### src/rtl/div_seq_if.sv
// div_seq_if: request, datapath and writeback signals of the divider sequencer.
// slave is the sequencer's view; master is the surrounding decode/datapath/writeback view.
interface div_seq_if #(
    parameter int XLEN = 32
);
    logic            req_valid;
    logic            req_ready;
    logic [1:0]      req_op;
    logic [4:0]      req_rd;
    logic [XLEN-1:0] req_a;
    logic [XLEN-1:0] req_b;
    logic            div_inst;
    logic [XLEN-1:0] div_a;
    logic [XLEN-1:0] div_b;
    logic            div_last;
    logic [XLEN-1:0] dp_quot;
    logic [XLEN-1:0] dp_rem;
    logic            wb_valid;
    logic            wb_ready;
    logic [4:0]      wb_rd;
    logic [XLEN-1:0] wb_data;
    logic            busy;
    logic            err;

    modport slave (
        input  req_valid, req_op, req_rd, req_a, req_b,
        input  div_last, dp_quot, dp_rem, wb_ready,
        output req_ready, div_inst, div_a, div_b, wb_valid, wb_rd, wb_data, busy, err
    );

    modport master (
        output req_valid, req_op, req_rd, req_a, req_b,
        output div_last, dp_quot, dp_rem, wb_ready,
        input  req_ready, div_inst, div_a, div_b, wb_valid, wb_rd, wb_data, busy, err
    );
endinterface

### src/rtl/div_seq.sv
// div_seq: issue-side sequencer for the iterative integer divider.
// Takes DIV/DIVU/REM/REMU requests, launches the datapath on operand magnitudes,
// applies RISC-V sign and special-case rules and holds the result for writeback.
// Optional feature macro: DIV_ONE_BYPASS_EN (divisor of 1, or -1 for signed ops,
// is resolved locally without launching the datapath).
module div_seq #(
    parameter int TIMEOUT = 40,
    parameter int XLEN    = 32
) (
    input  logic     clk,
    input  logic     reset,
    div_seq_if.slave bus
);
    localparam logic [2:0] S_IDLE  = 3'd0;
    localparam logic [2:0] S_START = 3'd1;
    localparam logic [2:0] S_WAIT  = 3'd2;
    localparam logic [2:0] S_FIX   = 3'd3;
    localparam logic [2:0] S_DONE  = 3'd4;

    localparam int              CW   = $clog2(TIMEOUT + 1);
    localparam logic [XLEN-1:0] SMIN = {1'b1, {(XLEN-1){1'b0}}};
    localparam logic [XLEN-1:0] ONES = '1;
    localparam logic [XLEN-1:0] ONE  = XLEN'(1);

    logic [2:0]      state_q, state_d;
    logic [CW-1:0]   cnt_q, cnt_d;
    logic            is_rem_q, is_rem_d;
    logic            qneg_q, qneg_d;
    logic            rneg_q, rneg_d;
    logic [4:0]      rd_q, rd_d;
    logic [XLEN-1:0] a_mag_q, a_mag_d;
    logic [XLEN-1:0] b_mag_q, b_mag_d;
    logic [XLEN-1:0] quot_q, quot_d;
    logic [XLEN-1:0] rem_q, rem_d;
    logic [XLEN-1:0] wb_data_q, wb_data_d;
    logic            err_q, err_d;

    logic            req_signed;
    logic            bypass;
    logic            short_path;

    // Two's-complement magnitude; the most negative value maps onto itself.
    function automatic logic [XLEN-1:0] magnitude(input logic sgn, input logic [XLEN-1:0] x);
        return (sgn && x[XLEN-1]) ? -x : x;
    endfunction

    // Result for requests that never reach the datapath.
    function automatic logic [XLEN-1:0] short_result(input logic [1:0] op,
                                                      input logic [XLEN-1:0] a,
                                                      input logic [XLEN-1:0] b);
        logic sgn;
        logic is_rem;
        sgn    = ~op[0];
        is_rem = op[1];
        if (b == '0)
            return is_rem ? a : ONES;
        if (sgn && a == SMIN && b == ONES)
            return is_rem ? '0 : SMIN;
        // Divide by +1 / -1 (only reachable with the bypass enabled).
        if (is_rem)
            return '0;
        return (sgn && b == ONES) ? -a : a;
    endfunction

    // Apply sign correction to the unsigned datapath result.
    function automatic logic [XLEN-1:0] fixup(input logic is_rem, input logic qneg,
                                              input logic rneg, input logic [XLEN-1:0] q,
                                              input logic [XLEN-1:0] r);
        if (is_rem)
            return rneg ? -r : r;
        return qneg ? -q : q;
    endfunction

    // Classify the incoming request: datapath launch or local short path.
    always_comb begin
        req_signed = ~bus.req_op[0];
`ifdef DIV_ONE_BYPASS_EN
        bypass     = (bus.req_b == ONE) || (req_signed && bus.req_b == ONES);
`else
        bypass     = 1'b0;
`endif
        short_path = (bus.req_b == '0)
                   || (req_signed && bus.req_a == SMIN && bus.req_b == ONES)
                   || bypass;
    end

    // Sequencer next-state and datapath capture.
    always_comb begin
        state_d   = state_q;
        cnt_d     = cnt_q;
        is_rem_d  = is_rem_q;
        qneg_d    = qneg_q;
        rneg_d    = rneg_q;
        rd_d      = rd_q;
        a_mag_d   = a_mag_q;
        b_mag_d   = b_mag_q;
        quot_d    = quot_q;
        rem_d     = rem_q;
        wb_data_d = wb_data_q;
        err_d     = 1'b0;
        case (state_q)
            S_IDLE: begin
                if (bus.req_valid) begin
                    is_rem_d = bus.req_op[1];
                    qneg_d   = req_signed && (bus.req_a[XLEN-1] ^ bus.req_b[XLEN-1]);
                    rneg_d   = req_signed && bus.req_a[XLEN-1];
                    rd_d     = bus.req_rd;
                    a_mag_d  = magnitude(req_signed, bus.req_a);
                    b_mag_d  = magnitude(req_signed, bus.req_b);
                    if (short_path) begin
                        wb_data_d = short_result(bus.req_op, bus.req_a, bus.req_b);
                        state_d   = S_DONE;
                    end else begin
                        state_d = S_START;
                    end
                end
            end
            S_START: begin
                cnt_d   = '0;
                state_d = S_WAIT;
            end
            S_WAIT: begin
                if (bus.div_last) begin
                    quot_d  = bus.dp_quot;
                    rem_d   = bus.dp_rem;
                    state_d = S_FIX;
                end else if (cnt_q == CW'(TIMEOUT - 1)) begin
                    wb_data_d = '0;
                    err_d     = 1'b1;
                    state_d   = S_DONE;
                end else begin
                    cnt_d = cnt_q + CW'(1);
                end
            end
            S_FIX: begin
                wb_data_d = fixup(is_rem_q, qneg_q, rneg_q, quot_q, rem_q);
                state_d   = S_DONE;
            end
            S_DONE: begin
                if (bus.wb_ready)
                    state_d = S_IDLE;
            end
            default: state_d = S_IDLE;
        endcase
    end

    // State registers; reset clears everything so all outputs start at zero.
    always_ff @(posedge clk) begin
        if (reset) begin
            state_q   <= S_IDLE;
            cnt_q     <= '0;
            is_rem_q  <= 1'b0;
            qneg_q    <= 1'b0;
            rneg_q    <= 1'b0;
            rd_q      <= '0;
            a_mag_q   <= '0;
            b_mag_q   <= '0;
            quot_q    <= '0;
            rem_q     <= '0;
            wb_data_q <= '0;
            err_q     <= 1'b0;
        end else begin
            state_q   <= state_d;
            cnt_q     <= cnt_d;
            is_rem_q  <= is_rem_d;
            qneg_q    <= qneg_d;
            rneg_q    <= rneg_d;
            rd_q      <= rd_d;
            a_mag_q   <= a_mag_d;
            b_mag_q   <= b_mag_d;
            quot_q    <= quot_d;
            rem_q     <= rem_d;
            wb_data_q <= wb_data_d;
            err_q     <= err_d;
        end
    end

    assign bus.req_ready = (state_q == S_IDLE);
    assign bus.div_inst  = (state_q == S_START);
    assign bus.div_a     = a_mag_q;
    assign bus.div_b     = b_mag_q;
    assign bus.wb_valid  = (state_q == S_DONE);
    assign bus.wb_rd     = rd_q;
    assign bus.wb_data   = wb_data_q;
    assign bus.busy      = (state_q != S_IDLE);
    assign bus.err       = err_q;
endmodule

### src/flat_wrapper.sv
// flat-port wrapper written by rule: the top's interface ports become plain ports
module div_seq_flat 
#(
    parameter int TIMEOUT = 40,
    parameter int XLEN    = 32
)
  (clk, reset, bus_req_valid, bus_req_op, bus_req_rd, bus_req_a, bus_req_b, bus_div_last, bus_dp_quot, bus_dp_rem, bus_wb_ready, bus_req_ready, bus_div_inst, bus_div_a, bus_div_b, bus_wb_valid, bus_wb_rd, bus_wb_data, bus_busy, bus_err);
  div_seq_if #(.XLEN(XLEN)) bus_i ();
  input  logic clk;
  input  logic reset;
  input wire logic [$bits(bus_i.req_valid)-1:0] bus_req_valid;
  input wire logic [$bits(bus_i.req_op)-1:0] bus_req_op;
  input wire logic [$bits(bus_i.req_rd)-1:0] bus_req_rd;
  input wire logic [$bits(bus_i.req_a)-1:0] bus_req_a;
  input wire logic [$bits(bus_i.req_b)-1:0] bus_req_b;
  input wire logic [$bits(bus_i.div_last)-1:0] bus_div_last;
  input wire logic [$bits(bus_i.dp_quot)-1:0] bus_dp_quot;
  input wire logic [$bits(bus_i.dp_rem)-1:0] bus_dp_rem;
  input wire logic [$bits(bus_i.wb_ready)-1:0] bus_wb_ready;
  output wire logic [$bits(bus_i.req_ready)-1:0] bus_req_ready;
  output wire logic [$bits(bus_i.div_inst)-1:0] bus_div_inst;
  output wire logic [$bits(bus_i.div_a)-1:0] bus_div_a;
  output wire logic [$bits(bus_i.div_b)-1:0] bus_div_b;
  output wire logic [$bits(bus_i.wb_valid)-1:0] bus_wb_valid;
  output wire logic [$bits(bus_i.wb_rd)-1:0] bus_wb_rd;
  output wire logic [$bits(bus_i.wb_data)-1:0] bus_wb_data;
  output wire logic [$bits(bus_i.busy)-1:0] bus_busy;
  output wire logic [$bits(bus_i.err)-1:0] bus_err;
  assign bus_i.req_valid = bus_req_valid;
  assign bus_i.req_op = bus_req_op;
  assign bus_i.req_rd = bus_req_rd;
  assign bus_i.req_a = bus_req_a;
  assign bus_i.req_b = bus_req_b;
  assign bus_i.div_last = bus_div_last;
  assign bus_i.dp_quot = bus_dp_quot;
  assign bus_i.dp_rem = bus_dp_rem;
  assign bus_i.wb_ready = bus_wb_ready;
  assign bus_req_ready = bus_i.req_ready;
  assign bus_div_inst = bus_i.div_inst;
  assign bus_div_a = bus_i.div_a;
  assign bus_div_b = bus_i.div_b;
  assign bus_wb_valid = bus_i.wb_valid;
  assign bus_wb_rd = bus_i.wb_rd;
  assign bus_wb_data = bus_i.wb_data;
  assign bus_busy = bus_i.busy;
  assign bus_err = bus_i.err;
  div_seq #(.TIMEOUT(TIMEOUT), .XLEN(XLEN)) u_core (.clk(clk), .reset(reset), .bus(bus_i));
endmodule
### config.mk
export PLATFORM = ihp-sg13g2
export DESIGN_NAME = div_seq_flat
export DESIGN_NICKNAME = d
export VERILOG_FILES = /design/src/rtl/div_seq_if.sv /design/src/rtl/div_seq.sv /design/src/flat_wrapper.sv
export SDC_FILE = /design/constraint.sdc
export NUM_CORES = 1
export LEC_CHECK = 0
export BUFFER_PORTS_ARGS = -buffer_cell sg13g2_buf_2
export CORE_UTILIZATION = 38
export CTS_CLUSTER_DIAMETER = 80
export DETAILED_ROUTE_END_ITERATION = 10
export PLACE_DENSITY = 0.69
export SLEW_MARGIN = 20
export SYNTH_ARGS = -nofsm -noshare
export SYNTH_HDL_FRONTEND = slang
export SYNTH_SLANG_ARGS = --single-unit
### constraint.sdc
create_clock -name clk -period 3.6 [get_ports clk]
set_input_delay 0.72 -clock clk [delete_from_list [all_inputs] [get_ports clk]]
set_output_delay 0.72 -clock clk [all_outputs]
set_load 0.01 [all_outputs]
==> reports/qor_table.md, run 1 <==
| Item | This run |
|---|---|
| Kind of end point of the critical path | register |
| Overall track demand over capacity in global routing | 0.0996 |
| Drt first pass iters | 5 |
| Maximum level of the CTS H-tree | 5 |
| Relative area change from synthesis to final layout | 22.6% |
| Clk sinks | 178 |
| Leak pwr | 1880 nW |
| Num CTS Buffers | 49 |
| Initial cell density of the core | 0.388 |
| Final setup TNS | 0 ns |
| Detailed-placement wirelength estimate | 46.8 mm |
| Io pins | 246 |
| Post-route clock skew | 0.0131 ns |
| Ys Warns | 1 |
| # resized after CTS | 0 |
| Drt wl/cell | 29.0 um |
| Chip Height | 270 um |
| Register clock-pin slew on the reported worst setup and hold paths | 0.03 ns |
| Pwr per Cell Area | 295 nW/um2 |
| Maximum root-to-sink buffer count | 3 |
| Max_slew headroom | 0.809 |
| Clock latency on the worst-skew pair | 0.38 ns |
| Arrival time reported for the critical path endpoint | 2.78 ns |
| TritonCTS clock tree | done |
| Worst Tran Pin Value | 0.478 ns |
| Peak fanout along the critical path | 8 |
| Logic depth of the worst register-to-register path | 9 |
| Hold buffers post-CTS | 0 |
| Final core utilization | 0.475 |
| Syn Area/Cell | 14.1 um2 |
| Final Hold Violating Endpoints | 0 |
| Critical Setup Path Class | in2reg |
| Pins over their fanout limit | 1 |
| Remaining antenna violation count after routing | 0 |
| DRC Markers | 0 |
| Period utilisation layout | 0.703 |
| HP Class | reg2reg |
| Post-Syn Instances | 1485 |
| Final setup margin | 1.07 ns |
| Vias in the first global route | 11900 |
| Pin count of the biggest net entering global routing | 17 |
| Final standard cell count with taps included and fillers excluded | 1946 |
| Netlist cell types | 35 |
| Count of nets after finishing | 2074 |
| IO buf count | 245 |
| Max VDD drop | 2610 uV |
| Final-report setup violation count | 0 |
| Proportion of layout cells with a drive suffix above 1 | 0.163 |
| Number of setup buffers added after CTS | 0 |
| Post-synthesis register bit count | 178 |
| Number of violations of the max-capacitance limit | 0 |
| Instance area after placement | 24100 um2 |
| RSZ-0062 raised after global routing | no |
| Std-Cell Core Area | 54100 um2 |
| Rows | 61 |
| Cell area after technology mapping | 21000 um2 |
| Placed Instances | 1883 |
| Number of well-tap cells placed | 0 |
| Wire length of the first global-routing pass | 83.5 mm |
| Die width | 270 um |
| Commonest register cell after synthesis | sg13g2_dfrbpq_1 |
| CP Launch Type | input pin |
| Gpl congestion | 0.527 |
| Clock root buffer | sg13g2_buf_8 |
| GRT Residual Overflow | 0 |
| Number of vias per cell | 5.98 |
| Worst Setup Slack post-DPL | 0.737 ns |
| Pins Over Slew Limit | 0 |
| Detailed Route Iter0 Violations | 801 |
| Failing checks | fanout limit |
| Aggregate routed wire length | 56.4 mm |
| Die area | 72900 um2 |
| Antenna cell count | 0 |
| Worst hold path cell count | 2 |
| Outcome | finished, violations left |
| Launching instance or port of the critical path | bus_req_b[5] |
| Hold Path Origin | u_core.bus.wb_rd[4]$_SDFFE_PP0P_ |
| Total vias in the final route | 11600 |
| Portion of the post-synthesis area used by sequential elements | 0.415 |
| Critical path data required time | 3.85 ns |
| Number of antenna violations at the first check in global routing | 0 |
| Final Cell Area | 25700 um2 |
| Minimum period implied by the final worst setup slack | 2.53 ns |
| Peak Freq | 395 MHz |
| Startpoint of the worst-slack reg-to-reg timing path | u_core.state_q[2]$_SDFFE_PP0P_ |
==> cells in the mapped netlist (24+ instances only) <==
cell,n,area share
sg13g2_inv_1,31,0.0080
sg13g2_a21oi_1,164,0.071
sg13g2_nand2_1,217,0.075
sg13g2_o21ai_1,112,0.048
sg13g2_nor4_1,36,0.019
sg13g2_or2_1,24,0.010
sg13g2_nor2_1,207,0.072
sg13g2_xor2_1,38,0.026
sg13g2_dfrbpq_1,178,0.42
sg13g2_xnor2_1,82,0.057
sg13g2_buf_1,111,0.038
sg13g2_nor3_1,86,0.037
sg13g2_a221oi_1,26,0.018
==> routing by layer <==
metal   vias to the layer above  wire length [um]  track usage
Metal1                     5925                 -            -
Metal2                     5366             27700        0.232
Metal3                      327             26200        0.167
Metal4                       14              2320      0.00447
Metal5                        -               214      0.00109
==> state kept, by name, summed over array words and instances (netlist names) <==
register            cells
u_core.bus.wb_rd        5
u_core.cnt_q            6
u_core.bus.div_b       32
u_core.quot_q          32
u_core.state_q          3
u_core.is_rem_q         1
u_core.bus.div_a       32
u_core.bus.wb_data     32
u_core.bus.err          1
u_core.rneg_q           1
u_core.rem_q           32
u_core.qneg_q           1
==> cells by family (layout without fill, tap and decap cells) <==
family / count (synthesis) / after routing / share of synthesized area
mux: 9 / 9 / 0.00778
buf+inv: 166 / 450 / 0.0633
xor+xnor: 120 / 120 / 0.0830
compound gates: 321 / 321 / 0.149
other cells: 1 / 178 / 0.000346
flops: 178 / 178 / 0.415
simple gates: 690 / 690 / 0.281
==> layout make-up <==
type / count / area [um2]
fillers: 3310 / 28400
multi-input cells: 1140 / 10900
flip-flops and latches: 178 / 8720
repair buffers: 356 / 3030
clock buffers: 49 / 1500
tie cells: 178 / 1290
inverters: 31 / 169
clock inverters: 14 / 76.2
==> path summary, 6_finish.rpt <==
kind	to	slack, ns
setup / recovery	u_core.bus.wb_data[16]$_SDFFE_PP0P_	1.07
hold / removal	u_core.bus.wb_rd[4]$_SDFFE_PP0P_	0.30
setup reg to reg	u_core.rem_q[25]$_SDFFE_PP0P_	1.56
hold reg to reg	u_core.bus.wb_rd[4]$_SDFFE_PP0P_	0.30
==> layout by cell type, fill, tap and decap left out, drive strengths merged, types with 7 or more instances in the layout <==
cell and instances:
buf 405, nand2 217, nor2 208, dfrbpq 178, tiehi 178, a21oi 170
o21ai 112, nor3 92, xnor2 82, inv 45, nor4 45, xor2 38
a221oi 26, or2 24, nand3 23, nand4 21, nand2b 12, or3 9
mux2 9, and2 8, or4 8, a21o 7
==> through the flow <==
step	power [mW]	hold slack [ns]
after floorplan	4.79	0.288
after global placement	5.54	0.286
after detailed placement	5.58	0.294
after CTS	7.60	0.302
after global routing	7.94	0.329
final	7.59	0.300
==> worst max-delay path, stage by stage <==
cell	delay (ns)
sg13g2_buf_2	0.09
sg13g2_nor4_1	0.24
sg13g2_nand3_1	0.36
sg13g2_nor3_2	0.26
sg13g2_a221oi_1	0.29
sg13g2_nor2_1	0.24
sg13g2_buf_1	0.19
sg13g2_buf_1	0.21
sg13g2_o21ai_1	0.09
sg13g2_a21oi_1	0.08
==> power by group <==
part | switching (mW) | total (mW) | internal, mW
logic | 1.24 | 2.02 | 0.778
clock network | 0.681 | 2.01 | 1.33
registers | 0.237 | 3.55 | 3.31
total | 2.16 | 7.59 | 5.42
Note: power is estimated with default switching activity, not from simulation.
==> run 2, diff against run 1 <==
==> constraint.sdc (replaced) <==
create_clock -name clk -period 2.5 [get_ports clk]
set_input_delay 0.5 -clock clk [delete_from_list [all_inputs] [get_ports clk]]
set_output_delay 0.5 -clock clk [all_outputs]
set_load 0.01 [all_outputs]
==> run 2 against run 1 <==
  * The flow still finishes with violations (fanout limit)
  * Core utilization is 0.41 points higher
  * Routed wire length rose by 1.0%
  * Via count grew 0.66%
  * Power up 45%
  * Final area is 0.87% higher
  * Worst setup slack worse by 0.50 ns
  * Critical path depth shrank 1
  * Non-clock buffer count grew 29
  * Hold slack got worse by 0.0049 ns
  * Clock power grew 43%
  * Register-to-register slack worse by 0.94 ns
  * Sequential cell count unchanged
  * Largest cell class unchanged
==> reports/qor_table.md, run 2 (synthesis results as in run 1) <==
| Item | This run | Delta |
|---|---|---|
| Initial cell density of the core | 0.388 | unchanged |
| Drt first pass iters | 5 | unchanged |
| Metal4 WL post-DR | 2.40 mm | +3.7% |
| Length of routed Metal3 wiring | 26.4 mm | +0.77% |
| Std-Cell Core Area | 54100 um2 | unchanged |
| Worst Tran Pin Value | 0.429 ns | -0.0488 ns |
| Detailed Route Iter0 Violations | 845 | +5.5% |
| Wire length of the first global-routing pass | 85.3 mm | +2.1% |
| Number of vias per cell | 5.93 | -0.82% |
| Number of antenna violations at the first check in global routing | 0 | unchanged |
| # resized after CTS | 0 | unchanged |
| Fillcell total | 3263 | -1.4% |
| Maximum root-to-sink buffer count | 3 | unchanged |
| Period utilisation layout | 0.772 |  |
| Count of nets after finishing | 2103 | +1.4% |
| Final setup TNS | 0 ns | unchanged |
| Remaining antenna violation count after routing | 0 | unchanged |
| Minimum period implied by the final worst setup slack | 1.93 ns |  |
| Max_slew headroom | 0.829 | +0.0195 |
| RSZ-0062 raised after global routing | no |  |
| Failing checks | fanout limit |  |
| Pins Over Slew Limit | 0 | unchanged |
| Pin count of the biggest net entering global routing | 17 | unchanged |
| Number of setup buffers added after CTS | 0 | unchanged |
| Max VDD drop | 3940 uV | +51% |
| Antenna cell count | 0 | unchanged |
| Overall track demand over capacity in global routing | 0.101 | +0.00179 |
| Gpl congestion | 0.525 | -0.34% |
| CP Launch Type | input pin |  |
| Commonest cells after routing, fill and taps aside | sg13g2_buf_2 (250), sg13g2_nand2_1 (217), sg13g2_nor2_1 (207), sg13g2_dfrbpq_1 (178), sg13g2_tiehi (178) |  |
| Maximum level of the CTS H-tree | 5 | unchanged |
| Number of violations of the max-capacitance limit | 0 | unchanged |
| Post-route clock skew | 0.0122 ns | -0.000901 ns |
| Metal2 Wirelength | 28.2 mm | +1.9% |
| Final Hold Violating Endpoints | 0 | unchanged |
| Detailed-placement wirelength estimate | 47.6 mm | +1.6% |
| Relative area change from synthesis to final layout | 23.6% |  |
| Hold buffers post-CTS | 0 | unchanged |
| Vias in the first global route | 12100 | +1.7% |
| Clock latency on the worst-skew pair | 0.38 ns | about the same |
| DRC Markers | 0 | unchanged |
| Die area | 72900 um2 | unchanged |
| Clock root buffer | sg13g2_buf_8 |  |
| Most common library cell in the layout ignoring fill and taps | sg13g2_buf_2 |  |
| Leak pwr | 1880 nW | about the same |
| Num CTS Buffers | 49 | unchanged |
| Pwr per Cell Area | 423 nW/um2 | +43% |
| Hold Path Origin | bus_dp_quot[0] |  |
| Critical Setup Path Class | in2reg |  |
| Peak fanout along the critical path | 8 | unchanged |
| Proportion of layout cells with a drive suffix above 1 | 0.163 | -0.000374 |
| Arrival time reported for the critical path endpoint | 2.17 ns | -0.61 ns |
| Outcome | finished, violations left |  |
| HP Class | in2reg |  |
| Pins over their fanout limit | 1 | unchanged |
| Total vias in the final route | 11700 | +0.66% |
| Final-report setup violation count | 0 | unchanged |
| TritonCTS clock tree | done |  |
| Register clock-pin slew on the reported worst setup and hold paths | 0.03 ns | about the same |
| Chip Height | 270 um | unchanged |
| Drt wl/cell | 28.9 um | -0.43% |
| Final setup margin | 0.571 ns | -0.499 ns |
| Number of well-tap cells placed | 0 | unchanged |
| Peak Freq | 518 MHz |  |
| Worst Setup Slack post-DPL | 0.199 ns | -0.538 ns |
| IO buf count | 245 | unchanged |
| Hold Worst Slack | 0.295 ns | -0.00489 ns |
| Io pins | 246 | unchanged |
| GRT Residual Overflow | 0 | unchanged |
| Die width | 270 um | unchanged |
| Rows | 61 | unchanged |
| Clk sinks | 178 | unchanged |
| Aggregate routed wire length | 57.0 mm | +1.0% |
| Launching instance or port of the critical path | bus_req_a[16] |  |
| Kind of end point of the critical path | register |  |
| Startpoint of the worst-slack reg-to-reg timing path | u_core.quot_q[0]$_SDFFE_PP0P_ |  |
| Critical path data required time | 2.74 ns | -1.11 ns |
## run 2: cell types whose count changed in the layout (fill, tap and decap cells not counted), sizes merged
cell / previous run / this run
buf: 405 / 434
## run 2: worst paths after layout
kind / to / slack, ns / depth (start not counted)
min: u_core.quot_q[0]$_SDFFE_PP0P_ / 0.29 / 3
max reg2reg: u_core.bus.wb_data[28]$_SDFFE_PP0P_ / 0.62 / 8
min reg2reg: u_core.bus.wb_rd[4]$_SDFFE_PP0P_ / 0.30 / 2
max: u_core.bus.wb_data[28]$_SDFFE_PP0P_ / 0.57 / 9
## run 2: final cells by class
cell class	instances	area, um2	area share
Clock inverter	14	76.2	0.00294
Timing Repair Buffer	385	3260	0.125
Multi-Input combinational cell	1140	10900	0.421
Tie cell	178	1290	0.0498
Sequential cell	178	8720	0.336
Inverter	31	169	0.00650
Clock buffer	49	1500	0.0580
## run 2: per-layer routing
metal	GRT usage	part of all wire
Metal2	0.240	0.50
Metal3	0.169	0.46
Metal4	0.00447	0.042
Metal5	0	0.000070
## run 2: power by group
part	switching [mW]	internal, mW
sequential	0.324	4.77
combinational	1.83	1.16
clock	0.965	1.92
## run 2: through the flow
stage,cell area [um2],instances,total power [mW],util
2_1_floorplan,22300,1662,6.90,-
3_3_place_gp,24400,1912,8.02,0.450
3_5_place_dp,24400,1912,8.09,0.450
4_1_cts,25900,1975,11.0,0.479
5_1_grt,25900,1975,11.5,0.479
6_report,25900,1975,11.0,0.479
## run 2: worst max-delay path, cell delays in order
cell             delay (ns)
sg13g2_buf_2           0.09
sg13g2_nor3_1          0.20
sg13g2_nand4_1         0.26
sg13g2_nor4_1          0.21
sg13g2_a221oi_1        0.22
sg13g2_or2_1           0.20
sg13g2_buf_1           0.19
sg13g2_a221oi_1        0.18
sg13g2_a21oi_1         0.12
==> run 3, diff against run 2 <==
==> constraint.sdc (replaced) <==
create_clock -name clk -period 1.86 [get_ports clk]
set_input_delay 0.372 -clock clk [delete_from_list [all_inputs] [get_ports clk]]
set_output_delay 0.372 -clock clk [all_outputs]
set_load 0.01 [all_outputs]
==> run 3 against run 2 <==
  * Clock skew decreased by 0.0044 ns
  * Highest routed layer unchanged
  * Routed wire length increased by 3.7%
  * Non-clock buffer count increased by 134
  * Clock-buffer cell count unchanged
  * Sequential power increased by 34%
  * The run still ends with fanout limit unresolved
  * Core utilization increased by 2.4 points
  * First-iteration DRC count decreased by 14%
  * Clock power increased by 36%
  * Worst setup slack got worse by 0.49 ns
  * Power increased by 38%
  * Sequential cell count unchanged
==> reports/qor_table.md, run 3 (synthesis results as in run 1) <==
| Item | This run | Delta |
|---|---|---|
| Hold buffers post-CTS | 0 | unchanged |
| DRC Markers | 0 | unchanged |
| RSZ-0062 raised after global routing | yes |  |
| IO buf count | 245 | unchanged |
| # resized after CTS | 0 | unchanged |
| Total vias in the final route | 12100 | +3.5% |
| Switching share of total power | 0.286 | +0.00117 |
| Overall track demand over capacity in global routing | 0.105 | +0.00341 |
| Io pins | 246 | unchanged |
| Remaining antenna violation count after routing | 0 | unchanged |
| Pins Over Slew Limit | 0 | unchanged |
| Peak Freq | 563 MHz |  |
| Maximum level of the CTS H-tree | 5 | unchanged |
| Post-layout power | 15.1 mW | +38% |
| Drt first pass iters | 5 | unchanged |
| Rows | 61 | unchanged |
| HP Class | in2reg |  |
| Clk sinks | 178 | unchanged |
| Final Hold Violating Endpoints | 0 | unchanged |
| Relative area change from synthesis to final layout | 29.8% |  |
| Count of nets after finishing | 2237 | +6.4% |
| Aggregate routed wire length | 59.1 mm | +3.7% |
| Num CTS Buffers | 49 | unchanged |
| Share of total power in the clock network | 0.259 | -0.004 |
| Comb power frac | 0.289 | +0.016 |
| Chip Height | 270 um | unchanged |
| Number of antenna violations at the first check in global routing | 0 | unchanged |
| Pwr per Cell Area | 555 nW/um2 | +31% |
| Detailed Route Iter0 Violations | 727 | -14% |
| Critical path data required time | 2.11 ns | -0.63 ns |
| Outcome | finished, violations left |  |
| Peak fanout along the critical path | 5 | -3 |
| Proportion of layout cells with a drive suffix above 1 | 0.176 | +0.0129 |
| Number of violations of the max-capacitance limit | 0 | unchanged |
| Maximum root-to-sink buffer count | 3 | unchanged |
| Die area | 72900 um2 | unchanged |
| Die width | 270 um | unchanged |
| Most common library cell in the layout ignoring fill and taps | sg13g2_buf_2 |  |
| Number of setup buffers added after CTS | 0 | unchanged |
| TritonCTS clock tree | done |  |
| Kind of end point of the critical path | register |  |
| Failing checks | fanout limit |  |
| Post-route clock skew | 0.00784 ns | -0.00437 ns |
| Final core utilization | 0.503 | +0.0239 |
| Leak pwr | 1820 nW | -3.6% |
| Clock root buffer | sg13g2_buf_8 |  |
| Detailed-placement wirelength estimate | 49.5 mm | +4.0% |
| Period utilisation layout | 0.954 |  |
| Number of well-tap cells placed | 0 | unchanged |
| Internal power summed over all cells | 10.8 mW | +38% |
| Minimum period implied by the final worst setup slack | 1.78 ns |  |
| Number of vias per cell | 5.75 | -3.1% |
| Worst Tran Pin Value | 0.365 ns | -0.0638 ns |
| Vias in the first global route | 12400 | +2.7% |
| Final-report setup violation count | 0 | unchanged |
| Register clock-pin slew on the reported worst setup and hold paths | 0.03 ns | about the same |
| CP Launch Type | register |  |
| Max VDD drop | 7830 uV | +99% |
| GRT Residual Overflow | 0 | unchanged |
| Critical Setup Path Class | reg2reg |  |
| Pins over their fanout limit | 1 | unchanged |
| Drt wl/cell | 28.0 um | -2.9% |
| Wire length of the first global-routing pass | 88.2 mm | +3.4% |
| Max_slew headroom | 0.854 | +0.0254 |
| Arrival time reported for the critical path endpoint | 2.03 ns | -0.14 ns |
| Initial cell density of the core | 0.388 | unchanged |
| Commonest cells after routing, fill and taps aside | sg13g2_buf_2 (276), sg13g2_buf_1 (219), sg13g2_nand2_1 (217), sg13g2_nor2_1 (207) |  |
| Sequential Power Share | 0.452 | -0.012 |
| Clock latency on the worst-skew pair | 0.38 ns | about the same |
| Sw power | 4.33 mW | +39% |
| Antenna cell count | 0 | unchanged |
| Std-Cell Core Area | 54100 um2 | unchanged |
| Pin count of the biggest net entering global routing | 17 | unchanged |
| Hold Worst Slack | 0.167 ns | -0.128 ns |
| Gpl congestion | 0.521 | -0.69% |
[run 3: changes by cell type in the layout (fill, tap and decap cells not counted), sizes merged]
cell and change:
buf +134
[run 3: power by group through the flow]
stage / Sequential [mW] / Clock [mW] / Combinational [mW]
finish: 6.84 / 3.92 / 4.38
CTS: 6.84 / 3.95 / 4.36
detailed placement: 6.88 / 0 / 4.34
floorplan: 6.86 / 0 / 2.42
global route: 6.91 / 4.13 / 4.80
global placement: 6.87 / 0 / 4.23
[run 3: worst max-delay path, cell delays in order (launching register included)]
cell and delay [ns]:
sg13g2_dfrbpq_1 0.24, sg13g2_nor4_1 0.30, sg13g2_nand4_1 0.28, sg13g2_nor3_1 0.31, sg13g2_mux2_1 0.23, sg13g2_a21oi_1 0.15
sg13g2_nor3_1 0.09, sg13g2_a21oi_1 0.07
[run 3: through the flow]
| step | area, um2 | instances | TNS, ns | setup slack (ns) |
|---|---|---|---|---|
| finish | 27200 | 2109 | 0 | 0.0849 |
| global route | 27200 | 2109 | -0.00406 | -0.00205 |
| CTS | 27200 | 2109 | 0 | 0.137 |
| detailed placement | 25700 | 2046 | -6.19 | -0.265 |
| global placement | 25700 | 2045 | -5.52 | -0.222 |
| floorplan | 22300 | 1662 | 0 | 0.0924 |
[run 3: per-layer routing]
metal / vias to the layer above / GRT usage / part of all wire / wire length (um)
Metal1: 6249 / - / - / -
Metal3: 297 / 0.171 / 0.46 / 27000
Metal2: 5571 / 0.253 / 0.51 / 30100
Metal4: 4 / 0.00365 / 0.033 / 1980
Metal5: - / 0 / 0.00010 / 6
[run 3: path summary, 6_finish.rpt]
kind / slack (ns) / start / cells past startpoint / end
min reg2reg: 0.30 / u_core.bus.wb_rd[4]$_SDFFE_PP0P_ / 2 / u_core.bus.wb_rd[4]$_SDFFE_PP0P_
min: 0.17 / bus_dp_rem[24] / 3 / u_core.rem_q[24]$_SDFFE_PP0P_
max: 0.08 / u_core.quot_q[19]$_SDFFE_PP0P_ / 7 / u_core.bus.wb_data[30]$_SDFFE_PP0P_
max reg2reg: 0.08 / u_core.quot_q[19]$_SDFFE_PP0P_ / 7 / u_core.bus.wb_data[30]$_SDFFE_PP0P_
[run 3: area by class of cell]
| type | instances | area (um2) |
|---|---|---|
| clock inverter | 14 | 76.2 |
| timing repair buffer | 519 | 4550 |
| clock buffer | 49 | 1500 |
| multi-input combinational | 1140 | 10900 |
| sequential | 178 | 8720 |
| fill | 3219 | 26900 |
| inverter | 31 | 169 |
| tie | 178 | 1290 |
